$ cat config.mk
export PLATFORM = asap7
export DESIGN_NAME = shifter8_ctrl
export DESIGN_NICKNAME = d
export VERILOG_FILES = /design/src/rtl/shifter8_pkg.sv /design/src/rtl/shift_step.sv /design/src/rtl/shifter8_ctrl.sv
export SDC_FILE = /design/constraint.sdc
export NUM_CORES = 1
export LEC_CHECK = 0
export ABC_AREA = 1
export BUFFER_PORTS_ARGS = -buffer_cell BUFx2_ASAP7_75t_R
export CAP_MARGIN = 10
export CORE_ASPECT_RATIO = 0.9
export CORE_MARGIN = 1.2
export CORE_UTILIZATION = 40
export CORNER = TC
export CTS_BUF_LIST = BUFx16f_ASAP7_75t_R
export DETAILED_ROUTE_END_ITERATION = 8
export GPL_TIMING_DRIVEN = 0
export PLACE_DENSITY = 0.67
export SYNTH_ARGS = -nofsm -noshare
export SYNTH_HDL_FRONTEND = slang
export SYNTH_SLANG_ARGS = --single-unit
$ cat constraint.sdc
# times in ps, capacitances in fF
create_clock -name clk -period 350 [get_ports clk]
set_input_delay 70 -clock clk [delete_from_list [all_inputs] [get_ports clk]]
set_output_delay 70 -clock clk [all_outputs]
set_load 1 [all_outputs]
$ cat src/rtl/shifter8_pkg.sv
// rtl/shifter8_pkg.sv - shared op codes, state encoding and helpers for the shifter sequencer
//
// Purpose : op-code constants understood by the 8-bit shifter register, the
//           sequencer state encoding, and the largest shift the datapath can
//           perform in a single cycle.
// Ports   : none (package)

package shifter8_pkg;

   // Op codes driven onto the shifter's op input
   localparam logic [2:0] OP_NOP  = 3'b000;
   localparam logic [2:0] OP_LOAD = 3'b001;
   localparam logic [2:0] OP_LSL  = 3'b010;
   localparam logic [2:0] OP_LSR  = 3'b011;
   localparam logic [2:0] OP_ASR  = 3'b100;

   // Widest shift the datapath applies in one cycle (fits the 2-bit shamt)
   localparam int unsigned MAX_STEP = 3;

   typedef enum logic [1:0] {
      ST_IDLE  = 2'b00,
      ST_LOAD  = 2'b01,
      ST_SHIFT = 2'b10,
      ST_DONE  = 2'b11
   } state_t;

   // True for the three directional shift codes
   function automatic logic is_shift_op(input logic [2:0] i_op);
      return (i_op == OP_LSL) || (i_op == OP_LSR) || (i_op == OP_ASR);
   endfunction

   // Codes above ASR are not defined for the shifter
   function automatic logic is_legal_op(input logic [2:0] i_op);
      return (i_op <= OP_ASR);
   endfunction

endpackage

$ cat src/rtl/shift_step.sv
// rtl/shift_step.sv - splits a remaining shift count into one per-cycle step
//
// Purpose : combinational step slicer. Given the shift still outstanding it
//           returns the amount to apply this cycle, min(rem, MAX_STEP), and
//           the count left over afterwards.
// Ports   : i_rem       in  AMT_W  remaining shift amount
//           o_shamt     out 2      amount to shift this cycle
//           o_rem_next  out AMT_W  remaining amount after this step

module shift_step
   import shifter8_pkg::*;
#(
   parameter int AMT_W = 3
) (
   input  logic [AMT_W-1:0] i_rem,
   output logic [1:0]       o_shamt,
   output logic [AMT_W-1:0] o_rem_next
);

   // Work at no less than 2 bits so the comparison against MAX_STEP and the
   // 2-bit step slice stay legal even for a 1-bit amount field.
   localparam int EXT_W = (AMT_W < 2) ? 2 : AMT_W;

   logic [EXT_W-1:0] w_rem_ext;
   logic [EXT_W-1:0] w_max_ext;
   logic [EXT_W-1:0] w_step_ext;
   logic [EXT_W-1:0] w_left_ext;

   assign w_rem_ext  = EXT_W'(i_rem);
   assign w_max_ext  = EXT_W'(MAX_STEP);
   assign w_step_ext = (w_rem_ext > w_max_ext) ? w_max_ext : w_rem_ext;
   assign w_left_ext = w_rem_ext - w_step_ext;

   assign o_shamt    = w_step_ext[1:0];
   assign o_rem_next = AMT_W'(w_left_ext);

endmodule

$ cat src/rtl/shifter8_ctrl.sv
// rtl/shifter8_ctrl.sv - command sequencer driving the 8-bit shifter's op/shamt inputs
//
// Purpose : accepts one shift command at a time over valid/ready, breaks
//           long shifts into steps of at most MAX_STEP, and reports
//           completion with a one-cycle done pulse (err flags illegal ops).
// Ports   : clk        in  1      system clock, rising edge
//           reset_n    in  1      asynchronous active-low reset
//           cmd_valid  in  1      command present
//           cmd_ready  out 1      controller idle, can accept a command
//           cmd_op     in  3      NOP/LOAD/LSL/LSR/ASR, 101..111 illegal
//           cmd_amt    in  AMT_W  total shift amount (ignored for NOP/LOAD)
//           op         out 3      registered op code to the shifter
//           shamt      out 2      registered per-cycle shift amount
//           busy       out 1      high whenever not IDLE
//           done       out 1      one-cycle completion pulse
//           err        out 1      with done, completed command was illegal

module shifter8_ctrl
   import shifter8_pkg::*;
#(
   parameter int AMT_W = 3
) (
   input  logic             clk,
   input  logic             reset_n,
   input  logic             cmd_valid,
   output logic             cmd_ready,
   input  logic [2:0]       cmd_op,
   input  logic [AMT_W-1:0] cmd_amt,
   output logic [2:0]       op,
   output logic [1:0]       shamt,
   output logic             busy,
   output logic             done,
   output logic             err
);

   state_t           r_state;
   logic [2:0]       r_op;
   logic [1:0]       r_shamt;
   logic [AMT_W-1:0] r_rem;
   logic             r_done;
   logic             r_err;

   state_t           w_state_nxt;
   logic [2:0]       w_op_nxt;
   logic [1:0]       w_shamt_nxt;
   logic [AMT_W-1:0] w_rem_nxt;
   logic             w_done_nxt;
   logic             w_err_nxt;

   logic             w_accept;
   logic [AMT_W-1:0] w_step_in;
   logic [1:0]       w_step_shamt;
   logic [AMT_W-1:0] w_step_rem;

   assign w_accept = cmd_valid && (r_state == ST_IDLE);

   // r_rem holds what is left *after* the step currently on op/shamt, so
   // the single slicer is fed from the fresh command while idle and from
   // r_rem while shifting.
   assign w_step_in = (r_state == ST_IDLE) ? cmd_amt : r_rem;

   shift_step #(
      .AMT_W (AMT_W)
   ) u_shift_step (
      .i_rem      (w_step_in),
      .o_shamt    (w_step_shamt),
      .o_rem_next (w_step_rem)
   );

   always_ff @(posedge clk or negedge reset_n) begin
      if (!reset_n) begin
         r_state <= ST_IDLE;
         r_op    <= OP_NOP;
         r_shamt <= 2'b00;
         r_rem   <= '0;
         r_done  <= 1'b0;
         r_err   <= 1'b0;
      end else begin
         r_state <= w_state_nxt;
         r_op    <= w_op_nxt;
         r_shamt <= w_shamt_nxt;
         r_rem   <= w_rem_nxt;
         r_done  <= w_done_nxt;
         r_err   <= w_err_nxt;
      end
   end

   // Next state together with the values op/shamt/done/err take in that
   // state, so the outputs are registered and line up with the state.
   always_comb begin
      w_state_nxt = r_state;
      w_op_nxt    = OP_NOP;
      w_shamt_nxt = 2'b00;
      w_rem_nxt   = r_rem;
      w_done_nxt  = 1'b0;
      w_err_nxt   = 1'b0;

      case (r_state)
         ST_IDLE: begin
            if (w_accept) begin
               if (cmd_op == OP_LOAD) begin
                  w_state_nxt = ST_LOAD;
                  w_op_nxt    = OP_LOAD;
                  w_rem_nxt   = '0;
               end else if (is_shift_op(cmd_op) && (cmd_amt != '0)) begin
                  w_state_nxt = ST_SHIFT;
                  w_op_nxt    = cmd_op;
                  w_shamt_nxt = w_step_shamt;
                  w_rem_nxt   = w_step_rem;
               end else begin
                  // NOP, zero-length shift or illegal code: nothing reaches
                  // the shifter, complete straight away.
                  w_state_nxt = ST_DONE;
                  w_done_nxt  = 1'b1;
                  w_err_nxt   = !is_legal_op(cmd_op);
                  w_rem_nxt   = '0;
               end
            end
         end

         ST_LOAD: begin
            w_state_nxt = ST_DONE;
            w_done_nxt  = 1'b1;
         end

         ST_SHIFT: begin
            if (r_rem == '0) begin
               w_state_nxt = ST_DONE;
               w_done_nxt  = 1'b1;
            end else begin
               // r_op still carries the direction latched at acceptance
               w_op_nxt    = r_op;
               w_shamt_nxt = w_step_shamt;
               w_rem_nxt   = w_step_rem;
            end
         end

         ST_DONE: begin
            w_state_nxt = ST_IDLE;
         end

         default: begin
            w_state_nxt = ST_IDLE;
         end
      endcase
   end

   assign cmd_ready = (r_state == ST_IDLE);
   assign busy      = (r_state != ST_IDLE);
   assign op        = r_op;
   assign shamt     = r_shamt;
   assign done      = r_done;
   assign err       = r_err;

endmodule

Yosys cells after proc, flatten, opt, wreduce, memory -nomap -nowiden
Cells that the tools add are included.
{"block": "totals", "regBits": 12, "input_bits": 9, "out_inout_bits": 9, "wordCells": 62}
{"block": "op_classes", "n_addsub": 1, "n_lt_le_gt_ge": 2, "eq_ne": 10, "muxes": 31, "n_reduce_logical": 12}
{"operator": "two-way mux 3 bit", "n": 10}
{"operator": "two-way mux 2 bit", "n": 7}
{"operator": "case mux 3 bit (2 select lines)", "n": 2}
{"operator": "two-way mux 1 bit", "n": 9}
{"operator": "case mux 2 bit (4 select lines)", "n": 1}
{"operator": "== test 3 x 2 -> 1 bit (second input constant)", "n": 2}
{"operator": "== test 2 bit (second input constant)", "n": 2}
{"operator": "!= test 2 bit (second input constant)", "n": 2}
{"operator": "case mux 2 bit (2 select lines)", "n": 1}
{"operator": "nonzero test 2 bit", "n": 2}
{"operator": "== test 3 x 1 -> 1 bit (second input constant)", "n": 1}
{"operator": "== test 3 bit (second input constant)", "n": 1}
{"operator": "greater-than comparator 3 x 2 -> 1 bit (second input constant)", "n": 1}
{"operator": "less-or-equal comparator 3 bit (second input constant)", "n": 1}
{"operator": "zero test 3 bit", "n": 1}
{"operator": "case mux 1 bit (3 select lines)", "n": 1}
{"operator": "AND reduction 3 bit", "n": 1}
{"operator": "nonzero test 3 bit", "n": 1}
{"operator": "subtractor 3 bit", "n": 1}
{"operator": "== test 2 x 1 -> 1 bit (second input constant)", "n": 1}
{"operator": "logical AND 1 bit", "n": 2}
{"operator": "zero test 2 bit", "n": 1}
{"operator": "logical OR 1 bit", "n": 2}
{"operator": "!= test 2 x 1 -> 1 bit (second input constant)", "n": 1}
{"operator": "other kinds (2)", "n": 2}

Longest topological paths before layout
{"block": "logic_depth", "depth_word": 9, "ltp_mapped": 7, "depth_no_buf": 6}

Hierarchy
A second synthesis with hierarchy kept.
{"block": "hier_totals", "hier_cells": 96, "hier_area_um2": 12.116}
{"mod": "shifter8_ctrl", "instances": 1, "cells_each": 86, "area_each_um2": 11.227, "seq_area_each_um2": 4.549}
{"mod": "shift_step", "instances": 1, "cells_each": 10, "area_each_um2": 0.889, "seq_area_each_um2": 0.000}

Worst setup path after synthesis
No wires, ideal clock.
{"block": "synth_path", "kind": "flip-flop to flip-flop", "from": "reg r_state[0]", "to": "reg r_rem[1]", "setup_ps": 27.2, "arrival_time_ps": 199.5, "required_time_ps": 322.8, "setup_slack_ps": 123.3, "stages_incl_launch_ff": 8, "n_path_buf": 2, "period_less_slack_ps": 226.7, "path_cell_list": "DFFASRHQNx1 BUFx6f AND2x4 BUFx12f NOR2x1 AO21x1 OAI21x1 OAI21x1"}
{"block": "synth_via", "elab_chain_len": 9, "word_cells_on_any_way": 16, "classes_between": "1 x add/sub; 1 x order compare; 3 x eq/ne; 7 x mux; 4 x reduce/logical"}
{"item": "start: declaration", "line_no": "shifter8_ctrl.sv:36", "source": "state_t r_state;"}
{"item": "start signal: assignment", "line_no": "shifter8_ctrl.sv:79", "source": "r_state <= w_state_nxt;"}
{"item": "zero test 2 bit (*)"}
{"item": "named net cmd_ready", "line_no": "shifter8_ctrl.sv:26", "source": "output logic cmd_ready,"}
{"item": "two-way mux 3 bit", "line_no": "shifter8_ctrl.sv:60", "source": "assign w_step_in = (r_state == ST_IDLE) ? cmd_amt : r_rem;"}
{"item": "greater-than comparator 3 x 2 -> 1 bit", "line_no": "shift_step.sv:31", "source": "assign w_step_ext = (w_rem_ext > w_max_ext) ? w_max_ext : w_rem_ext;"}
{"item": "two-way mux 3 bit", "line_no": "shift_step.sv:31"}
{"item": "subtractor 3 bit", "line_no": "shift_step.sv:32", "source": "assign w_left_ext = w_rem_ext - w_step_ext;"}
{"item": "two-way mux 3 bit", "line_no": "shifter8_ctrl.sv:105", "source": "end else if (is_shift_op(cmd_op) && (cmd_amt != '0)) begin"}
{"item": "two-way mux 3 bit", "line_no": "shifter8_ctrl.sv:101", "source": "if (cmd_op == OP_LOAD) begin"}
{"item": "two-way mux 3 bit", "line_no": "shifter8_ctrl.sv:100", "source": "if (w_accept) begin"}
{"item": "case mux 3 bit (2 select lines)", "line_no": "shifter8_ctrl.sv:98", "source": "case (r_state)"}
{"item": "end signal: assignment", "line_no": "shifter8_ctrl.sv:82", "source": "r_rem <= w_rem_nxt;"}
{"item": "end: declaration", "line_no": "shifter8_ctrl.sv:39", "source": "logic [AMT_W-1:0] r_rem;"}
The timed path passes the listed nets; every way through them passes the cells marked *. The select of a mux whose other input is x is not followed.
A chain may end at the register's enable or synchronous reset.

Final worst setup path
{"block": "layout_path", "from": "reg r_state[0]", "to": "out cmd_ready"}
{"block": "layout_via", "elab_chain_len": 1}
{"item": "zero test 2 bit", "line_no": "shifter8_ctrl.sv:148", "source": "assign cmd_ready = (r_state == ST_IDLE);"}
{"item": "end: declaration", "line_no": "shifter8_ctrl.sv:26"}
Every way passes these cells.

==> flow_metrics.env <==
export IMPL_yosysTopAreaCellShare=0.3800
export IMPL_reg2reg_depth=7
export IMPL_cts_root_buf="BUFx16f"
export IMPL_status="complete, no violations"
export IMPL_grt_pass1_wl_um=334
export IMPL_place_area_sq_um=14.74
export IMPL_min_period_ps=253.7
export IMPL_die_h_um=7.589
export IMPL_dp_hpwl_um=162
export IMPL_hold_ws_ps=39.04
export IMPL_endpoint_kind="output port"
export IMPL_reg2reg_to="r_rem[2]$_DFFE_PN0P_"
export IMPL_p_switching_uw=94.21
export IMPL_synth_distinct_cells=20
export IMPL_initial_core_util=0.4303
export IMPL_clkPwrFrac=0.311
export IMPL_ios=18
export IMPL_drv_slew=0
export IMPL_routabilityCongestion=0.4630
export IMPL_grtUsageTotal=0.04231
export IMPL_cp_slowest_stage_delay_ps=58
export IMPL_intPower_uw=149.6
export IMPL_row_count=18
export IMPL_worst_slack_ps=96.31
export IMPL_r2r_start="r_state[0]$_DFFE_PN0P_"
export IMPL_grt_max_degree=13
export IMPL_hold_viol=0
export IMPL_hold_path_class="input port to async pin"
export IMPL_drive_gt1_frac=0.2500
export IMPL_sw_frac_of_total=0.3864
export IMPL_worstPathCellList="BUFx6f -> AND2x4 -> BUFx12f -> BUFx2"
export IMPL_wl_per_cell_um=1.231
export IMPL_drt_pass1_iter_count=2
export IMPL_final_util=0.5645
export IMPL_nNetsFinal=131
export IMPL_tightestPinTransition_ps=65.46
export IMPL_period_share=0.7248
export IMPL_place_ws_ps=110.6
export IMPL_ys_top_cells_by_area="DFFASRHQNx1 38%, OAI21x1 8.8%, NAND2x1 7.3%"
export IMPL_critPathMaxFanout=9
export IMPL_syn_inst=89
export IMPL_seq_area_frac_synth=0.3800
export IMPL_yosys_top_cells_count="15 x INVx1, 12 x DFFASRHQNx1, 10 x NAND2x1"
export IMPL_m2Wirelength_um=69
export IMPL_coreArea_sq_um=27.82
export IMPL_drt_wl_total_um=192
export IMPL_syn_area_sq_um=11.97
export IMPL_die_area_sq_um=61.97
export IMPL_htreeDepth=1
export IMPL_path_delay_family="buffers and inverters"
export IMPL_maxCapViolCount=0
export IMPL_cts_buffers=3
export IMPL_rrSetupSlack_ps=114
export IMPL_port_buffers=17
export IMPL_comb_power_share=0.492
export IMPL_drt_iter0_markers=16
export IMPL_cts_hold_buf=0
export IMPL_clock_sinks=12
export IMPL_m4_length_um=12
export IMPL_yosysMostFrequentCell="INVx1"
export IMPL_wl_m3_um=94
export IMPL_ctsLongestPathBuffers=2
export IMPL_ant_nets=0
export IMPL_vias=777
export IMPL_routed_via_density=4.981
export IMPL_yosys_register_bits=12
export IMPL_finClkSkew_ps=0.7593
export IMPL_arrival_ps=184
export IMPL_cts_tree="built"
export IMPL_peakVddDrop_mv=8.258
export IMPL_cts_setup_buffers=0
export IMPL_die_w_um=8.166
export IMPL_cts_resized=0
export IMPL_synthArstFlopShare=1.000
export IMPL_drc=0
export IMPL_criticalPathCategory="register to output port"
export IMPL_cp_buffers_inverters=3
export IMPL_p_per_area_nw_per_um2=15530
export IMPL_synth_warnings=1
export IMPL_max_slew_margin_rel=0.7954
export IMPL_fmax_ghz=3.942
export IMPL_grt_pass1_vias=799
export IMPL_leakage_uw=0.01177
export IMPL_synthFlopType="DFFASRHQNx1"
export IMPL_diodes=0
export IMPL_synth_largest_area_cell="DFFASRHQNx1"
export IMPL_area_delta_synth_final_pct=31.18
export IMPL_slowest_stage="DFFASRHQNx1"
export IMPL_clock_latency_ps=35
export IMPL_seqPwrFrac=0.197
export IMPL_rsz0062_at_grt="false"
export IMPL_fin_setup_tns_ps=0
export IMPL_grt_overflow_total=0
export IMPL_fin_area_sq_um=15.70
export IMPL_setup_worst_path_start_class="register"
export IMPL_final_setup_viol_count=0
export IMPL_syn_avg_cell_area_sq_um=0.1345
export IMPL_worstPathRequired_ps=280
export IMPL_path_clk_slew_ps=8
routing by layer:
| metal | global-route usage | vias to the layer above | share of wire |
|---|---|---|---|
| M1 | - | 331 | - |
| M2 | 0.08673 | 398 | 0.36 |
| M3 | 0.07771 | 33 | 0.49 |
| M4 | 0.02180 | 15 | 0.063 |
| M5 | 0.02342 | 0 | 0.083 |
| M6 | 0 | 0 | 0 |
| M7 | 0 | - | 0 |
cell usage in the layout (no fill, tap or decap), drive strengths merged:
master / netlist / routed
OAI22: 2 / 2
NOR2: 9 / 9
INV: 17 / 17
DFFASRHQN: 12 / 12
TIEHI: 1 / 12
AOI21: 7 / 7
OA21: 1 / 1
OR3: 3 / 3
AND3: 2 / 2
NOR3: 2 / 2
OAI21: 9 / 9
AND2: 3 / 3
NAND2: 11 / 11
NAND3: 4 / 4
BUF: 3 / 23
AO21: 3 / 3
power groups by stage:
stage,Combinational (uW),Sequential [uW],Clock (uW)
2_1_floorplan,103,48.0,0
3_3_place_gp,120,48.5,0
3_5_place_dp,120,48.6,0
4_1_cts,121,48.2,76.7
5_1_grt,127,48.9,77.5
6_report,120,48.0,75.9
per-stage QoR:
step / total power [uW] / cells
2_1_floorplan: 150.8 / 100
3_3_place_gp: 168.6 / 153
3_5_place_dp: 169.0 / 153
4_1_cts: 245.7 / 156
5_1_grt: 253.0 / 156
6_report: 243.8 / 156
worst register-to-register path: stages, from the launching register on:
cell and delay (ps):
DFFASRHQNx1 58, BUFx6f 28, AND2x4 26, BUFx12f 18
NAND2x2 21, INVx2 19, OR3x1 35, OAI21x1 10
how the worst max path moves through the flow:
stage	from	slack, ps	cells after the start	to
floorplan	r_state[0]$_DFFE_PN0P_	123	7	r_rem[1]$_DFFE_PN0P_
CTS	r_state[0]$_DFFE_PN0P_	96	4	cmd_ready
global placement	r_state[0]$_DFFE_PN0P_	112	7	r_rem[1]$_DFFE_PN0P_
detailed placement	r_state[0]$_DFFE_PN0P_	111	7	r_rem[2]$_DFFE_PN0P_
finish	r_state[0]$_DFFE_PN0P_	96	4	cmd_ready
global route	r_state[1]$_DFFE_PN0P_	91	4	cmd_ready
cell families after synthesis:
logic type,count (synthesis),synth area share
flops,12,0.3800
compound gates,22,0.2107
buf+inv,20,0.1108
simple gates,34,0.2948
other cells,1,0.003654
layout make-up:
type                            instances  area, sq um
Fill cell                             145        12.12
Multi-Input combinational cell         56        6.051
Sequential cell                        12        4.549
Timing Repair Buffer                   17        1.239
Tap cell                               36        1.050
Clock buffer                            3       0.9623
Inverter                               17       0.7727
Buffer                                  3       0.5540
Tie cell                               12       0.5249
state kept, by name, indices dropped and copies added, names as in the netlist:
register and count:
err 1, shamt 2, r_rem 3, op 3
done 1, r_state 2
(Power assumes the default switching activity.)
